**src/rtl/delta_writer.sv**
```systemverilog
// Rebuilds absolute samples from a signed difference stream and writes them to consecutive
// addresses. Define DELTA_WRITER_SAT_EN to clamp on overflow instead of wrapping.
module delta_writer #(
  parameter int unsigned DATA_W = 8,
  parameter int unsigned ADDR_W = 4
) (
  input  logic              clk,
  input  logic              rst_n,
  input  logic              start,
  input  logic [DATA_W-1:0] seed,
  input  logic [ADDR_W-1:0] base_addr,
  input  logic [ADDR_W:0]   len,
  input  logic [DATA_W-1:0] diff_in,
  input  logic              diff_valid,
  output logic              diff_ready,
  output logic              wen,
  output logic [ADDR_W-1:0] waddr,
  output logic [DATA_W-1:0] wdata,
  output logic              busy,
  output logic              done,
  output logic              ovf
);

  typedef enum logic [1:0] {StIdle, StRun, StDrain} state_e;

  localparam logic [ADDR_W:0]   CountOne = 1;
  localparam logic [ADDR_W-1:0] PtrOne   = 1;

  state_e            state_q, state_d;
  logic [DATA_W-1:0] acc_q, wdata_q, sum_raw, sum;
  logic [ADDR_W:0]   count_q;
  logic [ADDR_W-1:0] ptr_q, waddr_q;
  logic              wen_q, done_q, ovf_q;
  logic              accept, ovf_beat, last_beat;

  assign diff_ready = (state_q == StRun);
  assign accept     = diff_valid && diff_ready;
  assign last_beat  = (count_q == CountOne);
  assign sum_raw    = acc_q + diff_in;
  // Signed overflow: operands agree in sign, result does not.
  assign ovf_beat   = (acc_q[DATA_W-1] == diff_in[DATA_W-1]) &&
                      (sum_raw[DATA_W-1] != acc_q[DATA_W-1]);

`ifdef DELTA_WRITER_SAT_EN
  always_comb begin
    sum = sum_raw;
    if (ovf_beat) begin
      sum = acc_q[DATA_W-1] ? {1'b1, {(DATA_W-1){1'b0}}} : {1'b0, {(DATA_W-1){1'b1}}};
    end
  end
`else
  assign sum = sum_raw;
`endif

  always_comb begin
    state_d = state_q;
    unique case (state_q)
      StIdle:  if (start && (len != '0)) state_d = StRun;
      StRun:   if (accept && last_beat) state_d = StDrain;
      StDrain: state_d = StIdle;
      default: state_d = StIdle;
    endcase
  end

  always_ff @(posedge clk or negedge rst_n) begin
    if (!rst_n) begin
      state_q <= StIdle;
      acc_q   <= '0;
      count_q <= '0;
      ptr_q   <= '0;
      wen_q   <= 1'b0;
      waddr_q <= '0;
      wdata_q <= '0;
      done_q  <= 1'b0;
      ovf_q   <= 1'b0;
    end else begin
      state_q <= state_d;
      wen_q   <= 1'b0;
      done_q  <= 1'b0;
      if ((state_q == StIdle) && start) begin
        acc_q   <= seed;
        ptr_q   <= base_addr;
        count_q <= len;
        ovf_q   <= 1'b0;
        done_q  <= (len == '0);
      end
      if (accept) begin
        acc_q   <= sum;
        count_q <= count_q - CountOne;
        wen_q   <= 1'b1;
        waddr_q <= ptr_q;
        wdata_q <= sum;
        ptr_q   <= ptr_q + PtrOne;
        if (ovf_beat) ovf_q <= 1'b1;
        // Done lands together with the final write, i.e. in the DRAIN cycle.
        if (last_beat) done_q <= 1'b1;
      end
    end
  end

  assign wen   = wen_q;
  assign waddr = waddr_q;
  assign wdata = wdata_q;
  assign done  = done_q;
  assign ovf   = ovf_q;
  assign busy  = (state_q == StRun) || (state_q == StDrain);

endmodule

```
**config.mk**
```make
export PLATFORM = asap7
export DESIGN_NAME = delta_writer
export DESIGN_NICKNAME = d
export VERILOG_FILES = /design/src/rtl/delta_writer.sv
export SDC_FILE = /design/constraint.sdc
export NUM_CORES = 1
export LEC_CHECK = 0
export BUFFER_PORTS_ARGS = -buffer_cell BUFx2_ASAP7_75t_R
export CAP_MARGIN = 0
export CORE_MARGIN = 0.5
export CORE_UTILIZATION = 55
export CORNER = BC
export DETAILED_ROUTE_END_ITERATION = 10
export HOLD_SLACK_MARGIN = 3.0
export PLACE_DENSITY_LB_ADDON = 0.1
export SYNTH_ARGS = -nofsm -noshare
export SYNTH_HDL_FRONTEND = slang
export SYNTH_SLANG_ARGS = --single-unit
```
**constraint.sdc**
```tcl
# times in ps, capacitances in fF
create_clock -name clk -period 289 [get_ports clk]
set_input_delay 43.35 -clock clk [delete_from_list [all_inputs] [get_ports clk]]
set_output_delay 43.35 -clock clk [all_outputs]
set_load 2 [all_outputs]
```
==> results.sh, run 1 <==
export IMPL_outcome="finished, final reports clean"
export IMPL_worst_setup_path_end_kind="flip-flop"
export IMPL_nNetsFinal=334
export IMPL_fin_ws_ps=40.34
export IMPL_setup_tns_final_ps=0
export IMPL_r2r_end="acc_q[7]"
export IMPL_crit_path_start_kind="flip-flop"
export IMPL_power_share_clock_pct=9.1
export IMPL_core_um2=53.93
export IMPL_async_flop_share_pct=100.0
export IMPL_cp_cell_sequence="INVx1 -> AND2x4 -> NAND2x1 -> INVx2 -> NOR2x1 -> AO22x1 -> OR3x2"
export IMPL_r2r_setup_slack_ps=40
export IMPL_synth_cells=225
export IMPL_grt_pass1_wl_um=866
export IMPL_ant_nets=0
export IMPL_final_util_pct=69.05
export IMPL_criticalPathCategory="flip-flop to flip-flop"
export IMPL_tightest_slew_ps=112.2
export IMPL_clock_latency_ps=40
export IMPL_synth_top_cell_by_area="DFFASRHQNx1"
export IMPL_rows=27
export IMPL_r2r_start="state_q[0]"
export IMPL_drv_slew=0
export IMPL_p_sw_share_pct=39.54
export IMPL_clk_pin_slew_ps=26
export IMPL_syn_cell_area_um2=30.81
export IMPL_min_from="base_addr[3]"
export IMPL_intPower_mw=0.6638
export IMPL_gr_usage_m3_pct=18.81
export IMPL_cts_sinks=34
export IMPL_grtUsagem4_pct=2.869
export IMPL_place_ws_ps=45.23
export IMPL_ys_seq_elements=34
export IMPL_wl_per_cell_um=1.429
export IMPL_gp_congestion=0.5495
export IMPL_worst_hold_path_type="input pin to flip-flop"
export IMPL_yosysMostFrequentCell="INVx1"
export IMPL_grt_use_m2_pct=23.95
export IMPL_wl_m4_um=56
export IMPL_dp_hpwl_um=379
export IMPL_synth_cell_type_count=37
export IMPL_busiest_layer="M2"
export IMPL_p_total_mw=1.098
export IMPL_fmax_mhz=4021
export IMPL_root_buffer="BUFx2"
export IMPL_initial_utilization_pct=57.12
export IMPL_hold_violations=0
export IMPL_port_buffers=45
export IMPL_gr_total_overflow=0
export IMPL_synth_top_area_share_pct=41.84
export IMPL_seq_power_share_pct=34.5
export IMPL_finalClockSkew_ps=3.414
export IMPL_p_switching_mw=0.4341
export IMPL_rsz0062_at_grt="false"
export IMPL_min_to="ptr_q[3]"
export IMPL_fill_cells=313
export IMPL_pwr_share_comb_pct=56.4
export IMPL_io_pin_count=46
export IMPL_track_usage_pct=9.937
export IMPL_drv_cap=0
export IMPL_cts_setup_buffers=0
export IMPL_yosys_top_cells_count="INVx1, DFFASRHQNx1, AO21x1"
export IMPL_drt_m2_wl_um=193
export IMPL_fin_crit_sh_pct=86.04
export IMPL_cts_buffer_depth=2
export IMPL_hold_depth=2
export IMPL_period_minus_slack_ps=248.7
export IMPL_drc=0
export IMPL_grt_pass1_vias=2034
export IMPL_ys_seq_area_share_pct=41.84
export IMPL_routed_wl_m3_um=245
export IMPL_worstPathRequired_ps=326
export IMPL_drive_gt1_share_pct=34.75
export IMPL_cts_resized=0
export IMPL_die_h_um=8.484
export IMPL_drt_total_wl_um=513
export IMPL_yosys_top_cells_area="DFFASRHQNx1, AO21x1, INVx1"
export IMPL_crit_path_start="state_q[0]"
export IMPL_synth_warnings=1
export IMPL_r2r_cells=7
export IMPL_power_density_mw_per_mm2=29480
export IMPL_antenna_cells=0
export IMPL_slew_headroom_pct=64.94
export IMPL_cts_made_buffers=5
export IMPL_ir_drop_mv=6.335
export IMPL_critPathSlowestCell="DFFASRHQNx1"
export IMPL_drt_iter0_markers=42
export IMPL_fp_dieArea_um2=71.98
export IMPL_first_pass_iters=3
export IMPL_p_leak_nw=18.09
export IMPL_crit_arrival_ps=285
export IMPL_cts_tree="done"
export IMPL_area_growth_pct=20.87
export IMPL_cts_hold_buf=0
export IMPL_grt_max_degree=35
export IMPL_setup_violations=0
export IMPL_cp_max_fo=31
export IMPL_slowest_delay_ps=56
export IMPL_vias=2176
export IMPL_die_w_um=8.484
export IMPL_avgSynthCellArea_um2=0.1369
export IMPL_htreeDepth=2
export IMPL_synthFlopType="DFFASRHQNx1"
export IMPL_vias_per_cell=6.061
## per-stage QoR
| stage | cells | instance area [µm²] | hold WS, ps |
|---|---|---|---|
| 6_report | 359 | 37.24 | 14.05 |
| 3_3_place_gp | 351 | 36.63 | 39.37 |
| 2_1_floorplan | 258 | 32.25 | 26.45 |
| 3_5_place_dp | 351 | 36.63 | 40.01 |
| 4_1_cts | 359 | 37.24 | 13.31 |
| 5_1_grt | 359 | 37.24 | 12.22 |
## placed cells by master, fill, tap and decap left out, drive strengths merged, types with 5 or more instances in the layout
cell       count
AO32           6
OA211          5
AND3           8
TIEHI         34
NAND2         10
BUF           52
AO21          23
XNOR2         12
DFFASRHQN     34
NOR2           9
AND2          10
OR3            7
INV           50
MAJ            5
OA21           9
## critical path: cells and delay by family, from the launching register on
kind	cells	cell delay (ps)
AOI/OAI and AO/OA	1	33
buffers and inverters	2	53
DFF	1	56
and+or+nand+nor	4	99
## how the worst max path moves through the flow
stage                to  slack, ps  cells past startpoint
2_1_floorplan  acc_q[6]         65                     10
3_3_place_gp   acc_q[7]         48                      7
3_5_place_dp   acc_q[7]         45                      7
4_1_cts        acc_q[7]         41                      7
5_1_grt        acc_q[7]         29                      7
6_report       acc_q[7]         40                      7
## power groups by stage
stage                     sequential, mW  clock, mW  combinational (mW)
after floorplan                    0.370          0               0.542
after global placement             0.384          0               0.615
after detailed placement           0.384          0               0.621
after CTS                          0.379      0.101               0.622
after global routing               0.385      0.106               0.649
final                              0.379     0.0994               0.620
## area by class of cell
cell class | count | area (µm²) | share of cell area [%]
tie cells | 34 | 1.487 | 3.994
multi-input cells | 135 | 15.09 | 40.52
flip-flops and latches | 34 | 12.89 | 34.61
clock buffers | 5 | 0.3645 | 0.9789
clock inverters | 3 | 0.2479 | 0.6656
inverters | 47 | 2.129 | 5.717
well taps | 54 | 1.575 | 4.229
repair buffers | 47 | 3.455 | 9.280
## flip-flops by register name, indices dropped and copies added (netlist names)
| signal | flops |
|---|---|
| wdata | 8 |
| ovf | 1 |
| waddr | 4 |
| acc_q | 8 |
| state_q | 2 |
| done | 1 |
| ptr_q | 4 |
| count_q | 5 |
| wen | 1 |
## layer usage
| metal | share of wire, % | vias up |
|---|---|---|
| M1 | - | 870 |
| M2 | 38 | 1147 |
| M3 | 48 | 133 |
| M4 | 11 | 26 |
| M5 | 3.3 | 0 |
| M6 | 0 | 0 |
| M7 | 0 | - |
## logic make-up after synthesis
| kind of cell | after synthesis | share of synthesized area [%] |
|---|---|---|
| compound gates | 61 | 21.91 |
| buf+inv | 55 | 9.039 |
| simple gates | 55 | 17.42 |
| flops | 34 | 41.84 |
| xor+xnor | 13 | 6.862 |
| fa+ha+maj | 6 | 2.792 |
| other cells | 1 | 0.1420 |
Note: power is estimated with default switching activity, not from simulation.
==> inputs of run 2 (changes only) <==
--- a/config.mk
+++ b/config.mk
@@ -5,6 +5,7 @@
 export SDC_FILE = /design/constraint.sdc
 export NUM_CORES = 1
 export LEC_CHECK = 0
+export ABC_AREA = 1
 export BUFFER_PORTS_ARGS = -buffer_cell BUFx2_ASAP7_75t_R
 export CAP_MARGIN = 0
 export CORE_MARGIN = 0.5
==> results.sh, run 2 <==
export IMPL_drt_iter0_markers=41
export IMPL_area_growth_pct=20.74
export IMPL_syn_cell_area_um2=31.07
export IMPL_power_density_mw_per_mm2=29200
export IMPL_ys_seq_elements=34
export IMPL_nNetsFinal=345
export IMPL_setup_violations=0
export IMPL_ys_seq_area_share_pct=41.48
export IMPL_synthFlopType="DFFASRHQNx1"
export IMPL_fill_cells=333
export IMPL_cts_made_buffers=5
export IMPL_initial_utilization_pct=57.19
export IMPL_gp_congestion=0.5145
export IMPL_grt_pass1_wl_um=913
export IMPL_seq_power_share_pct=34.4
export IMPL_cp_max_fo=18
export IMPL_ant_nets=0
export IMPL_yosys_top_cells_count="INVx1, DFFASRHQNx1, NAND2x1"
export IMPL_first_pass_iters=3
export IMPL_gr_total_overflow=0
export IMPL_intPower_mw=0.6246
export IMPL_port_buffers=45
export IMPL_fp_dieArea_um2=72.52
export IMPL_crit_path_start_kind="flip-flop"
export IMPL_cts_setup_buffers=0
export IMPL_die_w_um=8.516
export IMPL_synth_warnings=1
export IMPL_clock_latency_ps=38
export IMPL_worst_setup_path_end_kind="flip-flop"
export IMPL_tightest_slew_ps=117.5
export IMPL_p_switching_mw=0.4709
export IMPL_slew_headroom_pct=63.27
export IMPL_wl_per_cell_um=1.473
export IMPL_drt_total_wl_um=542
export IMPL_synth_top_cell_by_area="DFFASRHQNx1"
export IMPL_p_sw_share_pct=42.99
export IMPL_dpl_cell_area_um2=36.97
export IMPL_cts_tree="done"
export IMPL_hold_violations=0
export IMPL_io_pin_count=46
export IMPL_synth_top_area_share_pct=41.48
export IMPL_die_h_um=8.516
export IMPL_grt_max_degree=35
export IMPL_setup_tns_final_ps=0
export IMPL_ir_drop_mv=4.913
export IMPL_synth_cells=233
export IMPL_grt_pass1_vias=2200
export IMPL_cts_buffer_depth=2
export IMPL_root_buffer="BUFx2"
export IMPL_cts_hold_buf=0
export IMPL_finalClockSkew_ps=3.071
export IMPL_crit_arrival_ps=237
export IMPL_yosys_top_cells_area="DFFASRHQNx1, INVx1, OAI21x1"
export IMPL_power_share_clock_pct=8.7
export IMPL_rsz0062_at_grt="false"
export IMPL_core_um2=54.33
export IMPL_cts_resized=0
export IMPL_final_cell_mix="BUFx2, INVx1, DFFASRHQNx1, TIEHIx1, NAND2x1"
export IMPL_final_common_cell="BUFx2"
export IMPL_drv_cap=0
export IMPL_stdcell_area_um2=37.51
export IMPL_async_flop_share_pct=100.0
export IMPL_cts_sinks=34
export IMPL_worstPathRequired_ps=323
export IMPL_yosysMostFrequentCell="INVx1"
export IMPL_htreeDepth=2
export IMPL_drc=0
export IMPL_dp_hpwl_um=418.5
export IMPL_period_minus_slack_ps=202.8
export IMPL_synth_cell_type_count=32
export IMPL_track_usage_pct=10.36
export IMPL_fin_crit_sh_pct=70.18
export IMPL_antenna_cells=0
export IMPL_worst_hold_path_type="input pin to async pin"
export IMPL_criticalPathCategory="flip-flop to flip-flop"
export IMPL_p_leak_nw=17.22
export IMPL_drive_gt1_share_pct=28.03
export IMPL_vias=2246
export IMPL_clk_pin_slew_ps=22
export IMPL_pwr_share_comb_pct=56.9
export IMPL_fmax_mhz=4930
export IMPL_outcome="finished, final reports clean"
export IMPL_rows=27
export IMPL_drv_slew=0
export IMPL_avgSynthCellArea_um2=0.1333
export IMPL_vias_per_cell=6.103
## run 2: changes by cell type in the layout (fill, tap and decap cells not counted), moves of 4 or more
cell / delta
NOR2x1: +8
OA21x2: -5
INVx1: +6
OAI21x1: +16
XNOR2x2: -5
NAND2x1: +12
XOR2x2: +4
NOR2x2: +4
AOI21x1: +7
MAJx2: -5
AO21x1: -5
## run 2: final cells by class
cell class	instances	area (µm²)	area share, %
Multi-Input combinational cell	141	15.18	40.46
Sequential cell	34	12.89	34.36
Timing Repair Buffer	48	3.543	9.444
Inverter	51	2.304	6.141
Tap cell	54	1.575	4.197
Tie cell	34	1.487	3.964
Clock buffer	6	0.5395	1.438
## run 2: power by group through the flow
stage / sequential [mW] / clock [mW] / combinational (mW)
floorplan: 0.374 / 0 / 0.532
CTS: 0.378 / 0.0964 / 0.624
detailed placement: 0.383 / 0 / 0.622
global placement: 0.382 / 0 / 0.616
finish: 0.377 / 0.0956 / 0.623
global route: 0.382 / 0.101 / 0.654
## run 2: per-stage QoR
stage	util [%]	hold WS (ps)	total power, mW	cells	setup WS [ps]
final	69.06	18.07	1.096	368	86.17
after global routing	69.06	16.60	1.137	368	77.88
after CTS	69.06	18.38	1.098	368	86.35
after detailed placement	68.06	38.77	1.006	362	81.47
after global placement	68.06	37.96	0.9974	362	85.47
after floorplan	-	26.45	0.9062	266	102.4
## run 2: cell families (layout without fill, tap and decap cells)
kind of cell	Yosys count	count (layout)	synth area share, %
AO/OA/AOI/OAI	65	65	23.60
XOR/XNOR	10	10	5.162
adder cells (fa/ha/maj)	1	1	0.6570
buffers and inverters	57	105	9.526
flip-flops	34	34	41.48
other	1	34	0.1408
AND/OR/NAND/NOR	65	65	19.43
## run 2: routing by layer
layer | wire length [µm] | vias up | track usage, %
M1 | - | 867 | -
M2 | 195 | 1211 | 22.84
M3 | 279 | 132 | 21.26
M4 | 46 | 36 | 2.989
M5 | 21 | 0 | 3.371
M6 | 0 | 0 | 0
M7 | 0 | - | 0
## run 2: worst paths after layout
kind / slack, ps / from / end / cells after the start
setup / recovery: 86 / state_q[1] / acc_q[3] / 7
hold / removal: 18 / rst_n / count_q[4] / 1
setup reg to reg: 86 / state_q[1] / acc_q[3] / 7
hold reg to reg: 39 / wdata[5] / wdata[5] / 1
max in group asynchronous: 242 / rst_n / wdata[5] / 1
min in group clk: 19 / seed[7] / acc_q[7] / 3
## run 2: worst max-delay path, stage by stage (launching register included)
cell and delay [ps]:
DFFASRHQNx1 53, INVx2 12, NOR2x2 11, NAND2x2 33, INVx4 26, NOR2x2 22
INVx2 16, OA22x2 21
